File: src/rtl/j1_uart_io.sv
// j1 IO-space UART peripheral: 8N1 transmitter and receiver, each behind a small FIFO.
// Data register at +0 (write pushes TX, read pops RX), status/clear register at +4.
module j1_uart_io #(
    parameter int unsigned WIDTH        = 32,
    parameter logic [15:0] BASE_ADDR    = 16'h1000,
    parameter int unsigned CLKS_PER_BIT = 868,
    parameter int unsigned FIFO_DEPTH   = 16
) (
    input  logic             clk,
    input  logic             resetq,
    input  logic             io_rd,
    input  logic             io_wr,
    input  logic [15:0]      io_addr,
    input  logic [WIDTH-1:0] io_wdata,
    output logic [WIDTH-1:0] io_rdata,
    input  logic             uart_rxd,
    output logic             uart_txd
);

    localparam int unsigned AW = $clog2(FIFO_DEPTH);
    localparam int unsigned BW = $clog2(CLKS_PER_BIT);
    localparam logic [BW-1:0] BIT_LAST  = BW'(CLKS_PER_BIT - 1);
    localparam logic [BW-1:0] HALF_LAST = BW'(CLKS_PER_BIT / 2 - 1);

    typedef enum logic [1:0] {TX_IDLE, TX_START, TX_DATA, TX_STOP} tx_state_t;
    typedef enum logic [2:0] {RX_IDLE, RX_START, RX_DATA, RX_STOP, RX_WAIT} rx_state_t;

    // ---------------- address decode and strobes ----------------
    logic hit, sel_data, sel_stat;
    logic tx_push, tx_pop, rx_push, rx_pop;
    logic clr_ovr, clr_ferr;

    assign hit      = (io_addr[15:3] == BASE_ADDR[15:3]);
    assign sel_data = hit && !io_addr[2];
    assign sel_stat = hit &&  io_addr[2];
    assign clr_ovr  = io_wr && sel_stat && io_wdata[3];
    assign clr_ferr = io_wr && sel_stat && io_wdata[4];

    logic unused_bits;
    assign unused_bits = &{1'b0, io_addr[1:0], io_wdata[WIDTH-1:8]};

    // ---------------- TX FIFO ----------------
    logic [7:0]  tx_mem [FIFO_DEPTH];
    logic [AW:0] tx_wp, tx_rp;
    logic        tx_empty, tx_full;
    logic [7:0]  tx_head;

    assign tx_empty = (tx_wp == tx_rp);
    assign tx_full  = (tx_wp[AW-1:0] == tx_rp[AW-1:0]) && (tx_wp[AW] != tx_rp[AW]);
    assign tx_head  = tx_mem[tx_rp[AW-1:0]];
    // A pop in the same cycle frees the slot, so a push into a full FIFO is accepted then.
    assign tx_push  = io_wr && sel_data && (!tx_full || tx_pop);

    always_ff @(posedge clk) begin
        if (!resetq) begin
            tx_wp <= '0;
            tx_rp <= '0;
        end else begin
            if (tx_push) tx_wp <= tx_wp + 1'b1;
            if (tx_pop)  tx_rp <= tx_rp + 1'b1;
        end
    end

    always_ff @(posedge clk) begin
        if (tx_push) tx_mem[tx_wp[AW-1:0]] <= io_wdata[7:0];
    end

    // ---------------- TX FSM ----------------
    tx_state_t       tx_state, tx_state_n;
    logic [BW-1:0]   tx_cnt;
    logic [2:0]      tx_bit;
    logic [7:0]      tx_shift;
    logic            tx_tick;

    assign tx_tick = (tx_cnt == '0);

    always_comb begin
        tx_state_n = tx_state;
        tx_pop     = 1'b0;
        case (tx_state)
            TX_IDLE: begin
                if (!tx_empty) begin
                    tx_pop     = 1'b1;
                    tx_state_n = TX_START;
                end
            end
            TX_START: begin
                if (tx_tick) tx_state_n = TX_DATA;
            end
            TX_DATA: begin
                if (tx_tick && tx_bit == 3'd7) tx_state_n = TX_STOP;
            end
            TX_STOP: begin
                if (tx_tick) begin
                    if (!tx_empty) begin
                        tx_pop     = 1'b1;
                        tx_state_n = TX_START;
                    end else begin
                        tx_state_n = TX_IDLE;
                    end
                end
            end
            default: tx_state_n = TX_IDLE;
        endcase
    end

    always_ff @(posedge clk) begin
        if (!resetq) begin
            tx_state <= TX_IDLE;
            tx_cnt   <= '0;
            tx_bit   <= '0;
            tx_shift <= '1;
        end else begin
            tx_state <= tx_state_n;
            if (tx_pop) begin
                tx_shift <= tx_head;
                tx_cnt   <= BIT_LAST;
            end else if (tx_state != TX_IDLE) begin
                if (tx_tick) begin
                    tx_cnt <= BIT_LAST;
                    if (tx_state == TX_DATA) begin
                        tx_shift <= {1'b1, tx_shift[7:1]};
                        tx_bit   <= tx_bit + 1'b1;
                    end
                end else begin
                    tx_cnt <= tx_cnt - 1'b1;
                end
            end
        end
    end

    always_comb begin
        uart_txd = 1'b1;
        case (tx_state)
            TX_START: uart_txd = 1'b0;
            TX_DATA:  uart_txd = tx_shift[0];
            default:  uart_txd = 1'b1;
        endcase
    end

    // ---------------- RX synchronizer ----------------
    logic rx_meta, rx_sync, rx_prev;

    always_ff @(posedge clk) begin
        if (!resetq) begin
            rx_meta <= 1'b1;
            rx_sync <= 1'b1;
            rx_prev <= 1'b1;
        end else begin
            rx_meta <= uart_rxd;
            rx_sync <= rx_meta;
            rx_prev <= rx_sync;
        end
    end

    // ---------------- RX FSM ----------------
    rx_state_t       rx_state, rx_state_n;
    logic [BW-1:0]   rx_cnt;
    logic [2:0]      rx_bit;
    logic [7:0]      rx_shift;
    logic            rx_tick, rx_done, ferr_set;

    assign rx_tick = (rx_cnt == '0);

    always_comb begin
        rx_state_n = rx_state;
        rx_done    = 1'b0;
        ferr_set   = 1'b0;
        case (rx_state)
            RX_IDLE: begin
                if (rx_prev && !rx_sync) rx_state_n = RX_START;
            end
            RX_START: begin
                if (rx_tick) rx_state_n = rx_sync ? RX_IDLE : RX_DATA;
            end
            RX_DATA: begin
                if (rx_tick && rx_bit == 3'd7) rx_state_n = RX_STOP;
            end
            RX_STOP: begin
                if (rx_tick) begin
                    if (rx_sync) begin
                        rx_done    = 1'b1;
                        rx_state_n = RX_IDLE;
                    end else begin
                        ferr_set   = 1'b1;
                        rx_state_n = RX_WAIT;
                    end
                end
            end
            RX_WAIT: begin
                if (rx_sync) rx_state_n = RX_IDLE;
            end
            default: rx_state_n = RX_IDLE;
        endcase
    end

    // The half-bit count is held while idle so the start state begins aligned to mid-bit.
    always_ff @(posedge clk) begin
        if (!resetq) begin
            rx_state <= RX_IDLE;
            rx_cnt   <= HALF_LAST;
            rx_bit   <= '0;
            rx_shift <= '0;
        end else begin
            rx_state <= rx_state_n;
            if (rx_state == RX_IDLE) begin
                rx_cnt <= HALF_LAST;
            end else if (rx_tick) begin
                rx_cnt <= BIT_LAST;
            end else begin
                rx_cnt <= rx_cnt - 1'b1;
            end
            if (rx_state == RX_IDLE) begin
                rx_bit <= '0;
            end else if (rx_state == RX_DATA && rx_tick) begin
                rx_shift <= {rx_sync, rx_shift[7:1]};
                rx_bit   <= rx_bit + 1'b1;
            end
        end
    end

    // ---------------- RX FIFO ----------------
    logic [7:0]  rx_mem [FIFO_DEPTH];
    logic [AW:0] rx_wp, rx_rp;
    logic        rx_empty, rx_full;
    logic [7:0]  rx_head;

    assign rx_empty = (rx_wp == rx_rp);
    assign rx_full  = (rx_wp[AW-1:0] == rx_rp[AW-1:0]) && (rx_wp[AW] != rx_rp[AW]);
    assign rx_head  = rx_mem[rx_rp[AW-1:0]];
    assign rx_pop   = io_rd && sel_data && !rx_empty;
    assign rx_push  = rx_done && (!rx_full || rx_pop);

    always_ff @(posedge clk) begin
        if (!resetq) begin
            rx_wp <= '0;
            rx_rp <= '0;
        end else begin
            if (rx_push) rx_wp <= rx_wp + 1'b1;
            if (rx_pop)  rx_rp <= rx_rp + 1'b1;
        end
    end

    always_ff @(posedge clk) begin
        if (rx_push) rx_mem[rx_wp[AW-1:0]] <= rx_shift;
    end

    // ---------------- sticky flags ----------------
    logic ovr, ferr;

    always_ff @(posedge clk) begin
        if (!resetq) begin
            ovr  <= 1'b0;
            ferr <= 1'b0;
        end else begin
            if (rx_done && rx_full && !rx_pop) ovr <= 1'b1;
            else if (clr_ovr)                  ovr <= 1'b0;
            if (ferr_set)      ferr <= 1'b1;
            else if (clr_ferr) ferr <= 1'b0;
        end
    end

    // ---------------- read mux ----------------
    logic [4:0] status;
    assign status = {ferr, ovr, (tx_empty && tx_state == TX_IDLE), tx_full, !rx_empty};

    always_comb begin
        io_rdata = '0;
        if (sel_data && !rx_empty) io_rdata = WIDTH'(rx_head);
        else if (sel_stat)         io_rdata = WIDTH'(status);
    end

endmodule

File: config.mk
export PLATFORM = ihp-sg13g2
export DESIGN_NAME = j1_uart_io
export DESIGN_NICKNAME = d
export VERILOG_FILES = /design/src/rtl/j1_uart_io.sv
export SDC_FILE = /design/constraint.sdc
export NUM_CORES = 1
export LEC_CHECK = 0
export BUFFER_PORTS_ARGS = -buffer_cell sg13g2_buf_2
export CORE_ASPECT_RATIO = 1.4
export CORE_MARGIN = 20
export CORE_UTILIZATION = 28
export CTS_CLUSTER_DIAMETER = 60
export DETAILED_ROUTE_END_ITERATION = 10
export PLACE_DENSITY = 0.43
export RECOVER_POWER = 50
export SETUP_SLACK_MARGIN = 0.5
export SLEW_MARGIN = 20
export SYNTH_ARGS = -nofsm -noshare
export SYNTH_HDL_FRONTEND = slang
export SYNTH_SLANG_ARGS = --single-unit
File: constraint.sdc
create_clock -name clk -period 2.25 [get_ports clk]
set_input_delay 0.45 -clock clk [delete_from_list [all_inputs] [get_ports clk]]
set_output_delay 0.45 -clock clk [all_outputs]
set_load 0.02 [all_outputs]
==> impl.org, run 1 <==
** STA
- Min Clock Period, post-route :: around 2000 ps
- Max-slew headroom :: between 80% and 90%
- Setup repair after global routing could not meet its margin everywhere.
- Static timing analysis puts the maximum clock frequency at roughly 490 MHz.
- The final count of pins violating max slew was 0.
- The clock arrives with 6.958 ps of skew.
- Fin Setup TNS :: 0 ps
- Actual transition at the worst max-transition pin :: about 450 ps
- The final critical path takes up between 90% and 100% of the cycle.
- Pins over their fanout limit :: 0
- Setup violations remaining at the end of the flow were counted as 0.
- The final hold violation count was 0.

** Layout
- N_diodes :: 0
- Share of the core filled with cells in the final layout :: between 30 and 40%
- Compared with the post-synthesis result, the final layout area differs by 22.42%.
- In the final layout, the share of cells above drive strength 1 is roughly 11%.
- Post-layout nets :: approximately 1,800

** Critical path
- Worst-path fanout max :: 4
- Slowest cell delay on critical path :: 200 ps
- STA classifies the critical path startpoint as an input port.
- The worst setup path is captured at a primary output.
- The critical path in this run is classified as in2out.
- Walking the worst path, the cells encountered are buf_2, or4_1, nor3_1, buf_8, nand2_2, or3_1, buf_1, o21ai_1, buf_2, buf_8.
- Buffer and inverter count on the worst path :: 5
- Kind of cell with the highest combined delay on the critical path :: simple AND/OR/NAND/NOR gates
- Endpoint required time on the critical path :: between 1500 and 2000 ps
- At the worst endpoint, the arrival time is 1610 ps.
- Library cell contributing the largest single delay on the critical path :: sg13g2_or4_1

** Logic synthesis
- Synth warn :: 1
- The most used flip-flop cell after synthesis is sg13g2_dfrbpq_1.
- Complex-gate fraction of the synthesized area :: 2.978%
- Synthesized netlist cell count :: about 1,300
- The mapped netlist covers 30,280 um2.
- Post-synthesis register bit count :: roughly 340
- Synthesis instantiated 36 different standard cells from the library.
- The synthesized netlist devotes under 10% of its cell area to XOR and XNOR gates.
- Multiplexer cells account for 26.62% of the synthesized area.
- Summing the areas of all and, or, nand and nor instances in the mapped netlist gives under 10% of the synthesized area.
- Sequential fraction of the synthesis area :: between 50% and 60%
- Averaged over all synthesized cells, the footprint is about 23 um2.
- Main combinational cell family by area after synthesis :: multiplexers

** Detailed routing
- Using the TritonRoute via totals, the vias-per-cell ratio works out to 5.696.
- Per-cell routed wire length :: around 32 um
- Drt first-iter violations :: between 300 and 400
- Count of antenna-violating nets left after detailed routing :: 0
- Summing over every cut layer, the via total after detailed routing is 10,413.
- The first detailed-routing pass ran for 4 iterations.
- Drt total wl :: 58,640 um
- After detailed routing, the number of remaining DRC violations is 0.

** Floorplan
- The die is 429.1 um tall.
- TAP cells :: 0
- The floorplan has roughly 100 rows.
- The floorplan step set the die width to 317.9 um.
- Number of primary I/O pins :: 86
- Die area :: around 140,000 um2
- The region available for standard cell placement spans between 100,000 and 150,000 um2.
- Initial Util :: about 28%

** CTS
- After clock tree synthesis, the clock-pin slew on the worst setup and hold paths is ~20 ps.
- Clock H-tree levels :: 3
- TritonCTS built the clock tree.
- For this design, the sink count on the clock tree is 336.
- Cts bufs inserted :: between 60 and 70
- The root buffer cell chosen for the clock tree is sg13g2_buf_16.
- No sink is reached through more buffers than the 3 on the longest clock path.
- The clock reaches the later pin of the worst-skew pair after 290 ps.

** GRT
- Global route total overflow :: 0
- Metal2 Use GR :: 15.09%
- In the global route stage, overall resource usage came out at ~5.6%.
- After global routing, the most crowded layer is Metal2.
- The initial antenna violation count is 0.
- Global routing consumed, on the Metal4 layer, 0% of the routing resources.
- First-pass GRT wire length :: approximately 87,000 um
- Pin count of the biggest net entering global routing :: 9
- Global routing used 8.200% of the available Metal3 tracks.
- The via count of the first global-routing pass is about 11,000.

** Power and ir drop
- The worst-case IR drop observed on VDD is 10,110 uV.
- Combinational share of power :: between 3 and 4%
- Flop pwr share :: 52.6%
- In this run switching power makes up between 10% and 20% of total power.
- In this run the power spent charging and discharging nets is 0.002562 W.
- The internal power of the cells totals between 0.01 and 0.015 W.
- The share of total power dissipated in the clock network is roughly 43%.
- Static leakage power :: between 4000 and 5000 nW
- Pwr dens :: about 420 nW/um2

** Place
- Half-perimeter wire length after placement :: between 40,000 and 50,000 um
- Port-buffer cells :: 35
- At the end of routability-driven placement, the weighted congestion stood at roughly 0.51.

** Worst hold path
- The min-delay analysis places its worst path in the category reg2reg.

** Status
- The run finished with clean final reports.

** Flow run
- Max-cap violations in this run came to 0.
## registers in the layout, indices dropped and copies added (netlist names), 2 cells and up, named ones only
signal    cells
tx_rp         5
rx_wp         5
tx_cnt       10
tx_state      2
tx_bit        3
tx_shift      8
rx_state      3
rx_shift      8
tx_mem      128
tx_wp         5
rx_mem      128
rx_cnt       10
rx_bit        3
rx_rp         5
## path summary, 6_finish.rpt
kind                    start           end  slack (ps)  cells past startpoint
setup reg to reg     tx_wp[0]  tx_mem[3][6]         390                      8
setup / recovery  io_addr[10]   io_rdata[1]         190                     10
hold reg to reg       rx_meta       rx_sync         270                      1
hold / removal        rx_meta       rx_sync         270                      1
## synthesized netlist by cell type (23+ instances only)
library cell	number	share of area (%)
sg13g2_a21oi_1	42	1.3
sg13g2_buf_1	100	2.4
sg13g2_buf_2	40	1.2
sg13g2_dfrbpq_1	336	54
sg13g2_mux2_1	295	18
sg13g2_mux4_1	71	8.9
sg13g2_nand2_1	45	1.1
sg13g2_nand3_1	39	1.2
sg13g2_nor2_1	52	1.2
sg13g2_nor2b_1	23	0.69
sg13g2_nor3_1	34	1.0
sg13g2_o21ai_1	49	1.5
## through the flow
step	area (um2)	total power, W	std cells	hold WS [ps]	setup slack [ps]
floorplan	32880	0.008789	1667	252.6	280.9
global placement	33010	0.008932	1694	254.1	71.94
detailed placement	33010	0.008932	1694	260.9	70.37
CTS	36880	0.01580	1807	271.9	138.1
global route	37060	0.01615	1828	277.8	26.98
finish	37060	0.01570	1828	268.9	190.9
## cell usage in the layout (no fill, tap or decap), types with 33 or more instances in the layout
master / n
sg13g2_tiehi: 336
sg13g2_dfrbpq_1: 328
sg13g2_mux2_1: 295
sg13g2_buf_1: 143
sg13g2_buf_16: 75
sg13g2_mux4_1: 71
sg13g2_buf_2: 55
sg13g2_nor2_1: 51
sg13g2_o21ai_1: 49
sg13g2_nand2_1: 45
sg13g2_a21oi_1: 40
sg13g2_nand3_1: 39
sg13g2_nor3_1: 33
## metal layers
metal	routed length, um	part of all wire (%)
Metal5	0	0
Metal3	23880	41
Metal2	34440	59
Metal4	312	0.53
## power by group through the flow
stage	clock, W	combinational [W]	sequential (W)
after floorplan	0	0.000487	0.00830
after global placement	0	0.000604	0.00833
after detailed placement	0	0.000601	0.00833
after CTS	0.00693	0.000607	0.00827
after global routing	0.00717	0.000701	0.00827
final	0.00682	0.000616	0.00826
## final cells by class
type / count / area (um2)
clock buffers: 75 / 3271
clock inverters: 23 / 159.7
fillers: 6673 / 69910
inverters: 20 / 108.9
multi-input cells: 785 / 12140
flip-flops and latches: 336 / 16470
tie cells: 360 / 2613
repair buffers: 229 / 2299
## what timing repair did
item / 4_1_cts / 5_1_grt
hold buffers: 0 / 0
endpoints found under the setup margin: 144 / 188
pin swaps: 9 / 13
gates resized for setup: 33 / 30
setup buffers: 15 / 21
## cell families (layout without fill, tap and decap cells)
family / count (synthesis) / after routing
buf+inv: 186 / 347
compound gates: 97 / 97
mux: 366 / 366
simple gates: 294 / 294
flops: 336 / 336
other cells: 2 / 360
xor+xnor: 28 / 28
(Power assumes the default switching activity.)
==> run 2, diff against run 1 <==
Settings changed: REMOVE_ABC_BUFFERS from default to 1.
==> run 2 against run 1 <==
Worst setup slack got worse by 24 ps. Design area is 2.2% lower. Clock power down 16%. Clock skew is 4.5 ps higher.
==> impl.org, run 2 (synthesized netlist as in run 1, its figures left out) <==
** STA
- The total negative slack for setup checks was 0 ps (unchanged).
- The final count of pins violating max slew was 0 (unchanged).
- Setup repair after global routing missed its margin :: yes
- Worst clock skew on the final layout :: 11.46 ps (+4.498 ps)
- The actual transition at the worst max-transition pin is 501.7 ps (+56.70 ps).
- Worst Setup Slack, final :: 167.4 ps (-23.54 ps)
- The setup violation total in the final timing report is 0 (unchanged).
- Max-slew headroom :: 79.99% (-2.3 points)
- The final critical path time including I/O delays and setup came to 2083 ps (+23.54 ps).
- Hold Violations, Final :: 0 (unchanged)
- Share of the cycle needed by the critical path after routing :: 92.56% (+1.0 points)
- The highest attainable clock frequency came to 480.2 MHz (-1.1%).
- Pins over their fanout limit :: 0 (unchanged)

** Place
- Pre-CTS worst setup slack :: 77.19 ps (+6.820 ps)
- Routability congestion estimate from global placement :: 0.5032 (-0.61%)
- The detailed placer's ending HPWL came to 42,890 um (-0.97%).
- The quantity of I/O buffers inserted on ports was 35 (unchanged).
- The area of placed instances was 32,890 um2 (-0.35%).

** Detailed routing
- Total via count in the routed design :: 10,474 (+0.59%)
- First drt pass iteration count :: 5 (+1)
- DR DRC count :: 0 (unchanged)
- Count of antenna-violating nets left after detailed routing :: 0 (unchanged)
- Drt total wl :: 59,670 um (+1.8%)
- The via density per instance is 5.832 (+2.4%).
- The detailed router's first-iteration violation count was 381 (-0.26%).
- Per-cell routed wire length :: 33.22 um (+3.6%)

** Layout
- Share of the core filled with cells in the final layout :: 33.89% (-0.76 points)
- The count of antenna diodes in the layout was 0 (unchanged).
- The fraction of layout cells with a size suffix above 1 was 9.465% (-1.4 points).
- The number of nets at the end of the flow came to 1,834 (-0.65%).
- Leaving out fill and tap cells, the most frequent cell in the layout is sg13g2_tiehi.
- Finished layout cell area :: 36,250 um2 (-2.2%)
- Most used cells in the layout excluding fill and tap cells :: sg13g2_tiehi (336), sg13g2_dfrbpq_1 (332), sg13g2_mux2_1 (295)
- Relative to the synthesized area, the layout overhead comes to 19.74%.

** Floorplan
- Initial Util :: 28.30% (unchanged)
- Die area :: 136,400 um2 (unchanged)
- Number of primary I/O pins :: 86 (unchanged)
- The die height came to 429.1 um (unchanged).
- The placeable core region is 107,000 um2 (unchanged).
- The die extent in x came to 317.9 um (unchanged).
- TAP cells :: 0 (unchanged)
- # rows :: 102 (unchanged)

** Critical path
- Signal arrival time at the worst endpoint :: 2250 ps (+640 ps)
- Worst setup startpoint :: io_addr[14]
- The worst setup path is captured at a flip-flop.
- Critical R2R Capture :: tx_mem[3][6]
- Worst Reg2Reg Path Length in Cells :: 7 (-1)
- STA classifies the critical path startpoint as an input port.
- WS Path Type :: in2reg
- The critical path data required time came to 2420 ps (+620 ps).
- The worst reg-to-reg setup slack was 300 ps (-90 ps).
- The worst register-to-register path begins at tx_wp[1].
- The maximum fanout along the worst path was 6 (+2).

** CTS
- TritonCTS built the clock tree.
- The total CTS buffers is 55 (-9.8%).
- Number of buffers inserted for hold repair after clock tree synthesis :: 0 (unchanged)
- The worst-skew pair later-pin latency is 290 ps (about the same).
- Clock H-tree levels :: 3 (unchanged)
- Clock tree synthesis selected as its root buffer the cell sg13g2_buf_16.
- The clock slew at the register clock pins of the worst setup and hold paths came to 20 ps (about the same).
- Clock sinks :: 336 (unchanged)
- Max clock buf depth :: 3 (unchanged)

** Power and ir drop
- The reported leakage power was 4620 nW (+0.48%).
- The total chip power is 0.01460 W (-7.0%).
- Pwr dens :: 402.7 nW/um2 (-4.9%)
- Maximum vdd ir drop :: 7156 uV (-29%)

** Worst hold path
- Worst Hold Endpoint :: rx_sync
- Worst hold-check path type :: reg2reg
- Hold Crit Depth :: 1 (unchanged)
- Start point of the worst hold path :: rx_meta

** GRT
- The initial antenna violation count was 0 (unchanged).
- Global route total overflow :: 0 (unchanged)
- Pin count of the biggest net entering global routing :: 9 (unchanged)
- Via count of the first global-routing pass :: 11,325 (-0.062%)
- Global router's overall resource usage :: 5.773% (+0.13 points)
- The first-pass GRT wire length came to 88,520 um (+1.8%).

** Status
- The flow ran to the end, and the final reports show no timing, DRC or antenna violations.

** Flow run
- Number of max-capacitance violations reported :: 0 (unchanged)
-- run 2: cell count changes in the layout (fill, tap and decap cells not counted), moves of 3 or more --
cell	before	now
sg13g2_buf_16	75	62
sg13g2_buf_1	143	136
sg13g2_inv_1	32	26
sg13g2_buf_8	20	16
sg13g2_dfrbpq_1	328	332
sg13g2_dfrbpq_2	8	4
sg13g2_nor4_1	8	12
sg13g2_nor4_2	6	2
sg13g2_nor3_1	33	30
sg13g2_nor3_2	2	5
-- run 2: cell type report --
type / instances / area [um2]
clock buffer: 58 / 2631
clock inverter: 14 / 99.79
fill: 6744 / 70720
inverter: 20 / 110.7
multi-input combinational: 785 / 12100
sequential: 336 / 16470
tie: 360 / 2613
timing repair buffer: 223 / 2226
-- run 2: per-stage QoR --
stage | hold slack [ps] | std cells
CTS | 268.5 | 1774
global placement | 260.3 | 1684
detailed placement | 259.6 | 1684
finish | 265.3 | 1796
global route | 279.7 | 1796
floorplan | 251.7 | 1501
-- run 2: worst max path at each step --
stage | slack [ps] | end
2_1_floorplan | -110 | io_rdata[1]
3_3_place_gp | 90 | io_rdata[1]
3_5_place_dp | 80 | tx_mem[10][6]
4_1_cts | 180 | io_rdata[3]
5_1_grt | 70 | io_rdata[2]
6_report | 170 | rx_mem[15][7]
-- run 2: repair_timing --
action	4_1_cts	5_1_grt
pin swaps	12	16
resized for setup	48	46
endpoints found under the setup margin	212	254
hold endpoints to repair	0	0
setup buffers	18	22
-- run 2: metal layers --
metal	track usage, %	vias to the layer above	routed length, um
Metal3	8.237	92	23680
Metal1	-	5596	-
Metal2	15.60	4786	35330
Metal5	0	-	0
Metal4	0.03423	0	654
-- run 2: where the power goes --
group / switching, W / total [W] / internal (W)
combinational: 0.000378 / 0.000599 / 0.000220
clock: 0.00195 / 0.00573 / 0.00378
sequential: 0.0000602 / 0.00827 / 0.00821
-- run 2: critical path: stages --
cell                  delay, ps
sg13g2_buf_1                 50
sg13g2_or4_1                210
sg13g2_nor3_2               160
sg13g2_buf_1                110
sg13g2_buf_1                 70
sg13g2_dlygate4sd3_1        390
sg13g2_and3_1               200
sg13g2_buf_1                100
sg13g2_o21ai_1               70
sg13g2_buf_1                120
sg13g2_buf_2                160
sg13g2_mux2_1               150
==> run 3, diff against run 2 <==
Settings changed: PLACE_DENSITY 0.43 to 0.53, TNS_END_PERCENT from default to 100.
==> run 3 against run 2 <==
Flip-flop and latch count is the same. Count of clock-buffer cells in the layout rose by 4. Sequential power about the same. Clock power grew 1%. Power grew 0.50%. Via count increased by 0.44%. Global-route usage shrank 0.50 points. Die area is the same. Worst setup slack better by 7.8 ps. Hold slack barely moved. Maximum frequency up 0.37%. Non-clock buffer count is 13 lower.
==> impl.org, run 3 (synthesized netlist as in run 1, its figures left out) <==
** Power and ir drop
- Sw Ratio :: 15.86% (-0.50 points)
- The power density over the cells is 404.8 nW/um2 (+0.52%).
- The combinational fraction of design power is 4.0% (about the same).
- The maximum vdd drop came to 5551 uV (-22%).
- The net switching power came to 0.002327 W (-2.6%).
- Clock group share of total power :: 39.6% (+0.3 points)
- The cell internal power dissipation was 0.01234 W (+1.1%).
- Flop pwr share :: 56.4% (-0.2 points)
- Static leakage power :: 4638 nW (+0.39%)

** GRT
- Initial antenna violation count :: 0 (unchanged)
- The first-pass GRT wire length was 83,120 um (-6.1%).
- The total global routing overflow was 0 (unchanged).
- Pin count of the biggest net entering global routing :: 9 (unchanged)
- The total routing usage reported by global routing came to 5.270% (-0.50 points).
- The via count of the first global-routing pass is 11,135 (-1.7%).

** Floorplan
- The initial standard-cell utilization of the core is 28.30% (unchanged).
- The area of the die came to 136,400 um2 (unchanged).
- Area of the core :: 107,000 um2 (unchanged)
- The total number of tap cells is 0 (unchanged).
- # rows :: 102 (unchanged)
- Chip width :: 317.9 um (unchanged)
- Number of primary I/O pins :: 86 (unchanged)
- Die Ht :: 429.1 um (unchanged)

** Layout
- Most common cell after layout, fill and taps aside :: sg13g2_tiehi
- The area of combinational cells with multiple inputs was 12,090 um2 (-0.10%).
- N_diodes :: 0 (unchanged)
- Most used cells in the layout excluding fill and tap cells :: sg13g2_tiehi (336), sg13g2_dfrbpq_1 (321), sg13g2_mux2_1 (294)
- The number of standard cells in the final layout excluding fillers was 1,776 (-1.1%).
- The synthesis-to-layout area growth was 19.71% (about the same).
- Filler cell count :: 6,671 (-1.1%)
- The fraction of layout cells with a size suffix above 1 came to 9.854% (+0.39 points).
- The number of nets at the end of the flow was 1,820 (-0.76%).
- Sequential cell area :: 16,490 um2 (+0.12%)

** Critical path
- The setup path with the least slack is of type in2out.
- The slowest stage of the critical path is the sg13g2_or4_1 cell.
- Endpoint kind of the worst setup timing path :: primary output
- Worst-path fanout max :: 7 (+1)
- Slowest cell delay on critical path :: 200 ps (-190 ps)
- STA classifies the critical path startpoint as an input port.
- The critical path data required time came to 1800 ps (-620 ps).
- Signal arrival time at the worst endpoint :: 1620 ps (-630 ps)
- Cells along the critical path :: buf_16, or4_1, nor3_1, buf_8, and2_1, buf_1, nand3_1, o21ai_1, buf_2
- Worst setup startpoint :: io_addr[10]
- R2R Path Start :: tx_cnt[1]
- The worst reg-to-reg setup slack is 280 ps (-20 ps).

** Detailed routing
- The total routed wirelength was 55,800 um (-6.5%).
- Number of vias per cell :: 5.923 (+1.6%)
- Total via count in the routed design :: 10,520 (+0.44%)
- Count of antenna-violating nets left after detailed routing :: 0 (unchanged)
- The DRC violation count after routing came to 0 (unchanged).
- Drt first-iter violations :: 465 (+22%)
- First drt pass iteration count :: 4 (-1)
- The wire length per cell after detailed routing was 31.42 um (-5.4%).

** STA
- Total of endpoints with negative setup slack in the final report :: 0 (unchanged)
- Highest Clock Rate :: 482.0 MHz (+0.37%)
- The headroom to the max-slew limit was 81.65% (+1.7 points).
- Pins over their fanout limit :: 0 (unchanged)
- Min Clock Period, post-route :: 2075 ps (-7.768 ps)
- Share of the cycle needed by the critical path after routing :: 92.22% (-0.35 points)
- Fin Setup TNS :: 0 ps (unchanged)
- Worst Setup Slack, final :: 175.1 ps (+7.768 ps)
- The final count of pins violating max slew is 0 (unchanged).
- The clock skew after layout was 7.776 ps (-3.680 ps).
- Setup repair after global routing missed its margin :: yes
- The final hold violation count was 0 (unchanged).
- The actual transition at the worst max-transition pin is 460.1 ps (-41.59 ps).

** Flow run
- Number of max-capacitance violations reported :: 0 (unchanged)

** CTS
- The worst-skew pair later-pin latency came to 280 ps (about the same).
- In this run the clock root is driven by a sg13g2_buf_16.
- The clock slew at the register clock pins of the worst setup and hold paths is 20 ps (about the same).
- The total CTS buffers is 54 (-1.8%).
- The number of sinks driven by the clock tree is 336 (unchanged).
- Clock tree from TritonCTS :: built
- Max clock buf depth :: 3 (unchanged)
- Clock H-tree levels :: 3 (unchanged)

** Place
- The cell count after placement was 1,682 (-0.12%).
- Pre-CTS worst setup slack :: 108.1 ps (+30.94 ps)
- Half-perimeter wire length after placement :: 40,820 um (-4.8%)
- Routability congestion estimate from global placement :: 0.5070 (+0.76%)
- The quantity of I/O buffers inserted on ports is 35 (unchanged).

** Status
- Run status :: completed

** Worst hold path
- In this run the most critical hold path is launched from rx_meta.
- Worst hold-check path type :: reg2reg
-- run 3: power groups by stage --
stage | Combinational (W) | Clock [W] | Sequential [W]
4_1_cts | 0.000590 | 0.00588 | 0.00827
5_1_grt | 0.000666 | 0.00609 | 0.00827
3_5_place_dp | 0.000571 | 0 | 0.00833
2_1_floorplan | 0.000404 | 0 | 0.00833
6_report | 0.000590 | 0.00581 | 0.00827
3_3_place_gp | 0.000569 | 0 | 0.00833
-- run 3: stage by stage --
stage          utilization (%)  power (W)  hold WS [ps]  area [um2]
6_report                 33.88    0.01467         265.3       36240
4_1_cts                  33.56    0.01474         267.9       35900
3_3_place_gp             30.74   0.008897         256.0       32880
2_1_floorplan                -   0.008732         251.7       31310
3_5_place_dp             30.74   0.008902         261.2       32880
5_1_grt                  33.88    0.01503         272.6       36240
-- run 3: repair_timing --
action                                  in CTS  in global routing
setup buffers                                9                 20
gates cloned                                 0                  0
endpoints found under the hold margin        0                  0
hold buffers                                 0                  0
endpoints found under the setup margin     171                267
pin swaps                                   12                 12
resized for setup                           31                 65
-- run 3: cell type report --
class                   count  share of cell area (%)
repair buffers            210                   6.013
clock inverters             3                 0.04506
flip-flops and latches    336                   45.49
multi-input cells         785                   33.36
clock buffers              62                   7.580
tie cells                 360                   7.209
inverters                  20                  0.3004
-- run 3: layer usage --
layer,routed length (um),up-vias,GRT usage (%)
Metal5,9,-,0
Metal4,917,4,0.01556
Metal3,22350,123,7.707
Metal2,32530,4843,14.02
Metal1,-,5550,-
-- run 3: worst paths after layout --
check	end	cells after the start
hold reg to reg	rx_sync	1
hold / removal	rx_sync	1
setup / recovery	io_rdata[3]	9
setup reg to reg	tx_mem[0][3]	7
-- run 3: critical path: cells and delay by family --
| family | cells | cell delay [ps] |
|---|---|---|
| buffers and inverters | 4 | 510 |
| and+or+nand+nor | 4 | 560 |
| AOI/OAI and AO/OA | 1 | 110 |
